`config.mk`:
```
export PLATFORM = ihp-sg13g2
export DESIGN_NAME = fetch_stage
export DESIGN_NICKNAME = d
export VERILOG_FILES = /design/src/rtl/pipeline_pkg.sv /design/src/rtl/fetch_buffer.sv /design/src/rtl/fetch_stage.sv
export SDC_FILE = /design/constraint.sdc
export NUM_CORES = 1
export LEC_CHECK = 0
export BUFFER_PORTS_ARGS = -buffer_cell sg13g2_buf_2
export CORE_AREA = 30 30 213 216
export CTS_CLUSTER_SIZE = 5
export DETAILED_ROUTE_END_ITERATION = 12
export DIE_AREA = 0 0 243 246
export PLACE_DENSITY_LB_ADDON = 0.05
export SYNTH_ARGS = -nofsm -noshare
export SYNTH_HDL_FRONTEND = slang
export SYNTH_SLANG_ARGS = --single-unit
```
`constraint.sdc`:
```
create_clock -name clk -period 1.9 [get_ports clk]
set_input_delay 0.285 -clock clk [delete_from_list [all_inputs] [get_ports clk]]
set_output_delay 0.285 -clock clk [all_outputs]
set_load 0.03 [all_outputs]
```
`src/rtl/pipeline_pkg.sv`:
```
// Shared pipeline types and constants used by the fetch stage and later stage registers.
package pipeline_pkg;

    localparam int unsigned INSTR_W = 32;
    localparam int unsigned ADDR_W  = 32;
    localparam logic [ADDR_W-1:0] DEFAULT_RESET_PC = 32'h0000_0000;

    typedef struct packed {
        logic [ADDR_W-1:0]  pc;
        logic [ADDR_W-1:0]  pc4;
        logic [INSTR_W-1:0] instr;
    } fetch_entry_t;

endpackage

```
`src/rtl/fetch_buffer.sv`:
```
// Two-entry FIFO of fetch entries with flush; head entry is presented combinationally.
module fetch_buffer
    import pipeline_pkg::*;
(
    input  logic         clk,
    input  logic         rst,
    input  logic         enq,
    input  logic         deq,
    input  logic         flush,
    input  fetch_entry_t wdata,
    output logic [1:0]   count,
    output fetch_entry_t head
);

    fetch_entry_t mem [2];
    logic         head_ptr;
    logic         tail_ptr;

    // Flush keeps entry contents so the head outputs stay stable while empty.
    always_ff @(posedge clk) begin
        if (rst) begin
            count    <= '0;
            head_ptr <= 1'b0;
            tail_ptr <= 1'b0;
            mem[0]   <= '0;
            mem[1]   <= '0;
        end else if (flush) begin
            count    <= '0;
            head_ptr <= 1'b0;
            tail_ptr <= 1'b0;
        end else begin
            if (enq) begin
                mem[tail_ptr] <= wdata;
                tail_ptr      <= ~tail_ptr;
            end
            if (deq) begin
                head_ptr <= ~head_ptr;
            end
            case ({enq, deq})
                2'b10:   count <= count + 2'd1;
                2'b01:   count <= count - 2'd1;
                default: count <= count;
            endcase
        end
    end

    assign head = mem[head_ptr];

endmodule

```
`src/rtl/fetch_stage.sv`:
```
// Instruction-fetch front end: PC register, imem addressing, redirect handling and
// a two-entry buffer feeding decode through a valid/ready handshake.
module fetch_stage
    import pipeline_pkg::*;
#(
    parameter logic [31:0] RESET_PC = DEFAULT_RESET_PC,
    parameter int unsigned DEPTH    = 2
) (
    input  logic        clk,
    input  logic        startin,
    output logic [31:0] imem_addr,
    input  logic [31:0] imem_instr,
    input  logic        redirect_valid,
    input  logic [31:0] redirect_pc,
    output logic        id_valid,
    input  logic        id_ready,
    output logic [31:0] id_instr,
    output logic [31:0] id_pc,
    output logic [31:0] id_pc4
);

    logic [31:0]  pc;
    logic [31:0]  pc_plus4;
    logic [31:0]  redirect_target;
    logic [1:0]   count;
    logic         enq;
    logic         deq;
    fetch_entry_t wentry;
    fetch_entry_t head;

    assign pc_plus4        = pc + 32'd4;
    assign redirect_target = redirect_pc & ~32'd3;

    assign deq = id_valid && id_ready;
    // A full buffer still accepts a fetch when its head leaves in the same cycle.
    assign enq = !redirect_valid && ((count < 2'(DEPTH)) || deq);

    assign wentry = '{pc: pc, pc4: pc_plus4, instr: imem_instr};

    always_ff @(posedge clk) begin
        if (startin) begin
            pc <= RESET_PC;
        end else if (redirect_valid) begin
            pc <= redirect_target;
        end else if (enq) begin
            pc <= pc_plus4;
        end
    end

    fetch_buffer u_buffer (
        .clk   (clk),
        .rst   (startin),
        .enq   (enq),
        .deq   (deq),
        .flush (redirect_valid),
        .wdata (wentry),
        .count (count),
        .head  (head)
    );

    assign imem_addr = pc;
    assign id_valid  = (count != 2'd0);
    assign id_instr  = head.instr;
    assign id_pc     = head.pc;
    assign id_pc4    = head.pc4;

endmodule

```
# After elaboration in Yosys (flattened, before gate mapping)
# Memories as Yosys holds them, arrays and structs flattened. A register that Yosys moved wholly into a read port is not among the register bits.
# Index checks and enable logic that the tools add are counted.
# W data, S select, Z words.
# totals
inputBits	68
n_memories	1
mem_bits_rw	192
ff_bits	36
output_inout_bits	129
word_cells	37
# op_classes
eq_ne	2
n_reduce_logical	9
bitwise	2
muxes	14
addsub	3
order_cmp	1
# mem_list
name	words	width	read_ports	rd_ports_with_merged_regs	wr	line_no	rtl
u_buffer.mem	2	96	1	1	2	fetch_buffer.sv:15	fetch_entry_t mem [2];
# op_table
op	count
$mux W96	1
$reduce_or A96 Y1	1
$mux W32	2
$add A32 B3 Y32 const B	1
$mux W1	10
$reduce_bool A2 Y1	3
$pmux W2 S2	1
$add A2 B1 Y2 const B	1
$eq A2 B1 Y1 const B	1
$eq A2 B2 Y1 const B	1
$logic_and A1 B1 Y1	2
$lt A2 B2 Y1 const B	1
$not A1 Y1	2
$reduce_or A2 Y1	1
$sub A2 B1 Y2 const B	1
$logic_not A1 Y1	1
$logic_or A1 B1 Y1	1

# Longest topological paths before layout
# Gate-level depths: netlist of the first run.
# logic_depth
ltp_word	10
mapped_depth	10

# Modules after synthesis
# Synthesis of the first run repeated with hierarchy kept, for this count alone.
# unflattened
cells_unflattened	1284
hier_area_um2	23344.0
# by_module_without_submodules
module	cells_each	n_inst	seq_area_each_um2	area_per_inst_um2
fetch_buffer	1001	1	9650.8	19274.3
fetch_stage	283	1	1469.7	4069.7

# Worst setup path before layout of the first run
# OpenSTA, ideal clock, no wires.
# synth_path
path_type	reg2reg
start	register pc[5], in the netlist imem_addr[5]
end	register pc[31], in the netlist imem_addr[31]
arrival_time_ns	1.318
path_buffers	3
stages_incl_launch_ff	9
slack_ns	0.464
setup_ns	0.119
path_cell_list	dfrbpq_1 > buf_8 > and4_1 > buf_8 > and4_1 > buf_8 > nand4_1 > mux2_1 > a21o_1
# synth_via
elab_chain_cells	3
# synth_rtl
element	line_no	rtl
start: declaration	fetch_stage.sv:22	logic [31:0] pc;
start signal: assignment	fetch_stage.sv:44	pc <= redirect_target;
start signal: assignment	fetch_stage.sv:46	pc <= pc_plus4;
$add A32 B3 Y32	fetch_stage.sv:31	assign pc_plus4 = pc + 32'd4;
$mux W32	fetch_stage.sv:45	end else if (enq) begin
$mux W32	fetch_stage.sv:43	end else if (redirect_valid) begin
# No other way between the ends. The select of a mux whose other input is x is not followed.
# A chain may end at the register's enable or synchronous reset.

==> results.tsv, run 1 <==
stage	metric	value	unit
outcome	status	complete, no violations	
power	power	13.0	mW
timing	rsz0062_at_grt	false	
clock_tree	worstSkewPairLatency	0.31	ns
clock_tree	cts_tree	built	
setup_path	cp.arrival	1.42	ns
timing	skew	0.00486	ns
layout	diodes	0	
min_path	hold_class	primary input to register	
die	tap_cells	0	
layout	final_layout_size_suffix_gt1_share	16.6	%
placement	pre_cts_ws	0.192	ns
clock_tree	hold_buffers	0	
placement	place_area	22900	um^2
synthesis	ys_seq_area_share	54.2	%
detailed_routing	routed_wl	42900	um
layout	n_fill_cell	1510	
power	max-vdd-ir-drop	16.2	mV
power	pwr_density_cell	512	nW/um^2
placement	dp.final_hpwl	33800	um
clock_tree	cts_root_buf	buf_8	
timing	min_period	1.71	ns
power	seqPwrFrac	50.6	%
layout	multi_input_area	7400	um^2
timing	finalSetupViolations	0	
timing	tightest_slew	0.340	ns
setup_path	worstSetupPathType	register to output port	
placement	portBuffers	188	
grt	grt_usage	9.33	%
power	clkPwrFrac	43.4	%
detailed_routing	ant_nets	0	
setup_path	worst_setup_path_end_kind	output port	
setup_path	start_kind	register	
die	ios	197	
timing	maxSlewViolCount	0	
job	max-cap-violations	0	
grt	antenna_found_initial	0	
layout	finalNonFillerCells	1603	
timing	hold_viol	0	
die	core-area	33800	um^2
grt	globalRoutemetal4Util	0.358	%
clock_tree	cts.sinks	219	
power	p_switching	2.23	mW
synthesis	yosysWarnings	1	
die	start_util	58.5	%
die	core.rowCount	49	
timing	hold_ws	0.139	ns
clock_tree	cts_resized	0	
setup_path	required	1.62	ns
detailed_routing	wire_per_inst	26.8	um
timing	drv_fanout	0	
timing	post-route-period-util	90.0	%
layout	area_delta_synth_final	28.1	%
synthesis	avgSynthCellArea	17.7	um^2
clock_tree	clk_pin_slew	0.02	ns
clock_tree	clock_path_buffers	3	
placement	dp_cells	1545	
die	die_h	246	um
grt	grt_util_metal2	22.9	%
grt	grt-ovfl-total	0	
timing	max_freq	585	MHz
timing	tns	0	ns
detailed_routing	drt-pass1-iter-count	4	
power	p_sw_share	17.2	%
detailed_routing	drt_iter0_drc	466	
grt	grt_max_degree	9	
layout	fin_util	75.0	%
detailed_routing	vias	8899	
layout	final_nets	1668	
grt	grt_pass1_vias	9316	
placement	place.gp.congestion	0.535	
die	die_area	59800	um^2
clock_tree	post-cts-setup-buffers	0	
synthesis	synth_cell_types	31	
timing	setup_ws	0.191	ns
power	cellLeakagePower	698	nW
layout	regArea	10700	um^2
power	internal-power	10.7	mW
detailed_routing	drc_errors	0	
clock_tree	cts_max_level	3	
layout	final_area	25300	um^2
grt	grt_pass1_wl	64700	um
die	die_x	243	um
synthesis	ys_ff_latch	219	
grt	busiest_layer	Metal2	
synthesis	synth_area	19800	um^2
synthesis	syn_inst	1116	
clock_tree	cts-buffers-inserted	53	
detailed_routing	routed_via_density	5.55	
grt	metal3_usage	14.9	%
power	p_comb_share	6.0	%
timing	max_slew_margin	86.4	%
setup_path	path_max_fanout	8	
[worst paths after layout]
path	to	startpoint	depth (start not counted)	slack, ns
worst max-delay path	id_instr[21]	register	4	0.19
worst min-delay path	u_buffer.mem[1][2]	imem_instr[2]	3	0.14
worst max register to register	imem_addr[26]	imem_addr[16]	6	0.26
worst min register to register	u_buffer.mem[0][56]	u_buffer.mem[0][56]	2	0.28
[cell usage after synthesis]
cell      count  area share [%]
nand4_1      15            0.83
inv_1        69             1.9
buf_8        12             1.4
or2_1         5            0.23
or4_1         1           0.073
a22oi_1      65             3.6
mux2_1       93             8.5
and4_1        7            0.51
a21o_1        1           0.064
buf_2        41             1.9
buf_4        12            0.88
tielo         1           0.037
nor2b_1       5            0.23
xnor2_1      18             1.3
nor3_1        7            0.32
xor2_1       38             2.8
tiehi         1           0.037
nand2_1     181             6.6
o21ai_1     141             6.5
nor4_2        2            0.22
nand3_1      53             2.4
nor2_2        1           0.055
nor3_2        1           0.083
dfrbpq_1    219              54
buf_1        59             2.2
a21oi_1      29             1.3
nor2_1       16            0.59
nand2b_1      4            0.18
and2_1       12            0.55
and3_1        2            0.13
nor4_1        5            0.28
[critical path: stages (launching register included)]
cell      delay (ns)
dfrbpq_1        0.32
buf_2           0.21
buf_1           0.24
mux2_1          0.22
buf_2           0.12
[final cells by class]
type                    instances  area share, %
clock buffers                  57           9.43
multi-input cells             702           29.2
repair buffers                330           11.1
flip-flops and latches        219           42.3
inverters                      69           1.48
tie cells                     225           6.44
clock inverters                 1         0.0215
[cell usage in the layout, fill, tap and decap left out, types with 7 or more instances in the layout]
cell type	synthesis	final
dfrbpq_1	219	219
o21ai_1	141	141
buf_8	12	11
nand2_1	181	181
nand4_1	15	15
mux2_1	93	93
tiehi	1	219
buf_2	41	201
and4_1	7	7
a22oi_1	65	65
buf_1	59	125
nor3_1	7	7
xnor2_1	18	18
xor2_1	38	38
and2_1	12	12
buf_16	0	48
nor2_1	16	16
a21oi_1	29	29
nand3_1	53	53
inv_1	69	70
[per-layer routing]
metal	vias to the layer above	wire [um]	part of all wire, %
Metal5	-	0	0
Metal3	162	18900	44
Metal4	0	1270	2.9
Metal2	4052	22700	53
Metal1	4685	-	-
[power by group through the flow]
stage | Clock (mW) | Combinational, mW | Sequential (mW)
after floorplan | 0 | 0.516 | 6.59
after global placement | 0 | 0.765 | 6.60
after detailed placement | 0 | 0.774 | 6.61
after CTS | 5.65 | 0.779 | 6.56
after global routing | 5.84 | 0.857 | 6.58
final | 5.63 | 0.780 | 6.57
[flip-flops by register name, indices dropped and copies added (netlist names), named ones only]
signal,flops
u_buffer.mem,184
imem_addr,30
u_buffer.count,2
u_buffer.head_ptr,1
u_buffer.tail_ptr,1
[cell families (layout without fill, tap and decap cells)]
kind of cell / Yosys count / count (layout) / synth area share (%)
buf+inv: 193 / 457 / 8.26
simple gates: 317 / 317 / 13.3
compound gates: 236 / 236 / 11.4
xor+xnor: 56 / 56 / 4.11
flops: 219 / 219 / 54.2
other cells: 2 / 225 / 0.0734
mux: 93 / 93 / 8.53
Power figures use the tool's default switching activity.
==> inputs of run 2 (changes only) <==
==> constraint.sdc (replaced) <==
create_clock -name clk -period 1.9 [get_ports clk]
set_input_delay 0.095 -clock clk [delete_from_list [all_inputs] [get_ports clk]]
set_output_delay 0.095 -clock clk [all_outputs]
set_load 0.03 [all_outputs]
==> results.tsv, run 2 (synthesis results as in run 1) <==
stage	metric	value	unit
outcome	status	complete, no violations	
placement	dp.final_hpwl	33900	um
layout	diodes	0	
placement	place_area	22900	um^2
layout	final_layout_size_suffix_gt1_share	15.7	%
job	max-cap-violations	0	
timing	rsz0062_at_grt	false	
timing	finalSetupViolations	0	
layout	area_delta_synth_final	32.2	%
die	start_util	58.5	%
clock_tree	cts_max_level	3	
setup_path	worst_setup_path_end_kind	register	
clock_tree	cts_resized	0	
layout	regMostFlops	u_buffer.mem	
timing	drv_fanout	0	
grt	grt_pass1_wl	66300	um
setup_path	start_kind	register	
grt	grt-ovfl-total	0	
layout	final_area	26100	um^2
power	max-vdd-ir-drop	9.14	mV
placement	place.gp.congestion	0.530	
detailed_routing	routed_wl	44100	um
detailed_routing	ant_nets	0	
detailed_routing	drt-pass1-iter-count	4	
placement	dp_cells	1545	
die	die_area	59800	um^2
layout	finalNonFillerCells	1653	
clock_tree	clock_path_buffers	3	
min_path	hold_class	primary input to register	
clock_tree	post-cts-setup-buffers	0	
grt	grt_max_degree	9	
die	die_x	243	um
timing	post-route-period-util	85.2	%
power	power	13.0	mW
clock_tree	cts_root_buf	buf_8	
grt	grt_pass1_vias	9394	
layout	fin_util	77.4	%
clock_tree	cts_tree	built	
detailed_routing	drc_errors	0	
timing	tns	0	ns
timing	tightest_slew	0.369	ns
placement	pre_cts_ws	0.304	ns
layout	final_nets	1718	
timing	hold_viol	0	
die	ios	197	
timing	setup_ws	0.282	ns
clock_tree	worstSkewPairLatency	0.32	ns
die	core-area	33800	um^2
clock_tree	clk_pin_slew	0.02	ns
grt	grt_usage	9.56	%
layout	largest_reg_flops	184	
setup_path	worstSetupPathType	register to register	
grt	antenna_found_initial	0	
setup_path	cp.arrival	1.81	ns
timing	hold_ws	0.0190	ns
layout	final_cell_mix	dfrbpq_1 (219), tiehi (219), buf_2 (195)	
setup_path	required	2.09	ns
die	die_h	246	um
power	cellLeakagePower	678	nW
timing	max_freq	618	MHz
detailed_routing	wire_per_inst	26.7	um
detailed_routing	vias	9049	
detailed_routing	routed_via_density	5.47	
clock_tree	cts.sinks	219	
placement	portBuffers	188	
timing	maxSlewViolCount	0	
timing	max_slew_margin	85.3	%
power	pwr_density_cell	499	nW/um^2
detailed_routing	drt_iter0_drc	526	
die	core.rowCount	49	
die	tap_cells	0	
timing	skew	0.0124	ns
setup_path	path_max_fanout	8	
clock_tree	cts-buffers-inserted	53	
timing	min_period	1.62	ns
-- run 2: timing repair --
item	CTS	global route
hold endpoints to repair	80	1
setup endpoints to repair	0	0
hold buffers	49	1
-- run 2: worst max-delay path: stages (launching register included) --
cell and delay, ns:
dfrbpq_1 0.28, and4_1 0.28, and4_1 0.31, buf_1 0.20
buf_1 0.12, nand3_1 0.09, xor2_1 0.12, o21ai_1 0.09
-- run 2: worst paths after layout --
| kind | depth (start not counted) | to | slack, ns | from |
|---|---|---|---|---|
| worst max-delay path | 7 | u_buffer.mem[1][57] | 0.28 | imem_addr[16] |
| worst min-delay path | 3 | imem_addr[16] | 0.02 | redirect_pc[16] |
| worst max register to register | 7 | u_buffer.mem[1][57] | 0.28 | imem_addr[16] |
| worst min register to register | 2 | u_buffer.mem[1][40] | 0.28 | u_buffer.mem[1][40] |
-- run 2: cell type report --
| class | instances | area [um^2] |
|---|---|---|
| fillers | 1383 | 7640 |
| flip-flops and latches | 219 | 10700 |
| inverters | 69 | 376 |
| clock buffers | 57 | 2390 |
| multi-input cells | 702 | 7400 |
| clock inverters | 1 | 5.44 |
| tie cells | 225 | 1630 |
| repair buffers | 380 | 3610 |
-- run 2: routing by layer --
metal,GRT usage (%),wire length (um),vias up
Metal1,-,-,4781
Metal2,24.5,23900,4064
Metal3,14.6,18700,204
Metal4,0.0859,1380,0
Metal5,0,0,-
-- run 2: where the power goes --
part / total [mW] / internal [mW] / switching, mW
Clock: 5.62 / 3.99 / 1.63
Sequential: 6.57 / 6.47 / 0.0943
Combinational: 0.851 / 0.334 / 0.517
==> inputs of run 3 (changes only) <==
--- a/config.mk
+++ b/config.mk
@@ -6,10 +6,10 @@
 export NUM_CORES = 1
 export LEC_CHECK = 0
 export BUFFER_PORTS_ARGS = -buffer_cell sg13g2_buf_2
-export CORE_AREA = 30 30 213 216
+export CORE_AREA = 30 30 212 215
 export CTS_CLUSTER_SIZE = 5
 export DETAILED_ROUTE_END_ITERATION = 12
-export DIE_AREA = 0 0 243 246
+export DIE_AREA = 0 0 242 245
 export PLACE_DENSITY_LB_ADDON = 0.05
 export SYNTH_ARGS = -nofsm -noshare
 export SYNTH_HDL_FRONTEND = slang
==> results.tsv, run 3 (synthesis results as in run 1) <==
stage	metric	value	unit
die	core-area	32900	um^2
setup_path	cpMostUsedCell	and4_1	
detailed_routing	wire_per_inst	27.0	um
setup_path	r2r-start	imem_addr[16]	
setup_path	cp_num_buf_inv	1	
setup_path	critPathSlowestCell	and4_1	
power	power	13.1	mW
placement	pre_cts_ws	0.318	ns
detailed_routing	wl_metal2	24200	um
clock_tree	clk_pin_slew	0.02	ns
grt	antenna_found_initial	0	
layout	n_fill_cell	1273	
clock_tree	worstSkewPairLatency	0.32	ns
timing	post-route-period-util	84.9	%
timing	skew	0.00889	ns
die	ios	197	
clock_tree	cts_tree	built	
grt	grt_pass1_wl	67800	um
setup_path	start_kind	register	
timing	maxSlewViolCount	0	
die	core.rowCount	48	
grt	globalRoutemetal4Util	0.388	%
layout	final_area	26200	um^2
grt	grt_usage	9.85	%
die	die_x	242	um
job	max-cap-violations	0	
min_path	worstHoldStart	redirect_pc[17]	
detailed_routing	drc_errors	0	
setup_path	worst_setup_path_end_kind	register	
power	pwr_density_cell	498	nW/um^2
layout	largest_reg_flops	184	
timing	rsz0062_at_grt	false	
layout	diodes	0	
detailed_routing	routed_wl	44700	um
layout	final_cell_mix	dfrbpq_1 (219), tiehi (219), buf_2 (195)	
power	max-vdd-ir-drop	6.38	mV
setup_path	worstPathCellList	and4_1 -> and4_1 -> buf_1 -> nand4_1 -> xor2_1 -> a21oi_1	
placement	dp.final_hpwl	33800	um
min_path	hold_class	primary input to register	
setup_path	worst-r2r-setup-slack	0.29	ns
clock_tree	cts_resized	0	
timing	setup_ws	0.288	ns
timing	max_slew_margin	87.2	%
setup_path	cp.arrival	1.79	ns
clock_tree	cts-buffers-inserted	53	
die	start_util	60.1	%
grt	busiest_layer	Metal2	
layout	regMostFlops	u_buffer.mem	
layout	area_delta_synth_final	32.6	%
grt	grt_max_degree	9	
die	tap_cells	0	
grt	metal3_usage	15.0	%
clock_tree	clock_path_buffers	3	
setup_path	reg2reg_to	imem_addr[26]	
layout	final_nets	1721	
detailed_routing	ant_nets	0	
detailed_routing	routed_via_density	5.54	
power	cellLeakagePower	627	nW
placement	place_area	22900	um^2
setup_path	required	2.08	ns
grt	grt_util_metal2	25.0	%
setup_path	critPathTopFamily	simple AND/OR/NAND/NOR gates	
detailed_routing	drt_iter0_drc	484	
timing	max_freq	620	MHz
clock_tree	cts_root_buf	buf_8	
min_path	min_to	imem_addr[17]	
clock_tree	cts.sinks	219	
timing	finalSetupViolations	0	
timing	tightest_slew	0.320	ns
timing	hold_viol	0	
setup_path	worstSetupPathType	register to register	
grt	grt_pass1_vias	9476	
setup_path	cpPeakStageDelay	0.31	ns
timing	tns	0	ns
setup_path	path_max_fanout	8	
die	die_h	245	um
setup_path	reg2reg_depth	6	
layout	final_layout_size_suffix_gt1_share	15.6	%
die	die_area	59300	um^2
detailed_routing	wl_metal3	18900	um
placement	place.gp.congestion	0.538	
min_path	hold_depth	3	
detailed_routing	vias	9174	
timing	drv_fanout	0	
clock_tree	cts_max_level	3	
detailed_routing	wl_metal4	1710	um
outcome	status	complete, no violations	
placement	portBuffers	188	
timing	min_period	1.61	ns
detailed_routing	drt-pass1-iter-count	5	
grt	grt-ovfl-total	0	
[run 3: cell count changes in the layout (fill, tap and decap cells not counted), sizes merged]
cell,delta
dlygate4sd3,+8
buf,-5
[run 3: worst max-delay path by stage]
stage	startpoint	end	cells after the start
after floorplan	imem_addr[5]	imem_addr[31]	8
after global placement	u_buffer.count[1]	u_buffer.mem[0][56]	6
after detailed placement	u_buffer.count[1]	u_buffer.mem[0][60]	6
after CTS	register	id_pc4[29]	4
after global routing	u_buffer.count[1]	u_buffer.mem[0][55]	6
final	imem_addr[16]	imem_addr[26]	6
[run 3: routing by layer]
layer / share of wire [%] / vias up
Metal1: - / 4792
Metal2: 54 / 4121
Metal3: 42 / 261
Metal4: 3.8 / 0
Metal5: 0 / -
[run 3: final cells by class]
cell class	count	area (um^2)	share of cell area, %
clock buffer	57	2390	9.11
clock inverter	1	5.44	0.0207
inverter	69	376	1.43
multi-input combinational	702	7400	28.2
sequential	219	10700	40.9
tie	225	1630	6.22
timing repair buffer	383	3700	14.1
[run 3: stage by stage]
step                util (%)  instances  hold WS, ns
floorplan                  -       1339        0.191
global route            79.7       1656      0.00432
detailed placement      69.5       1540        0.266
finish                  79.7       1656       0.0176
global placement        69.5       1540        0.262
CTS                     79.6       1654     0.000473
[run 3: worst reg2reg max path, stage delays in order (launching register included)]
cell      delay [ns]
dfrbpq_1        0.29
and4_1          0.28
and4_1          0.31
buf_1           0.21
nand4_1         0.16
xor2_1          0.13
a21oi_1         0.11
[run 3: power by group]
group,internal [mW],switching [mW]
registers,6.47,0.0952
logic,0.341,0.518
clock network,3.99,1.66
total,10.8,2.27
[run 3: repair_timing]
item,CTS,global route
hold endpoints to repair,84,2
hold buffers,56,2
setup buffers,0,0
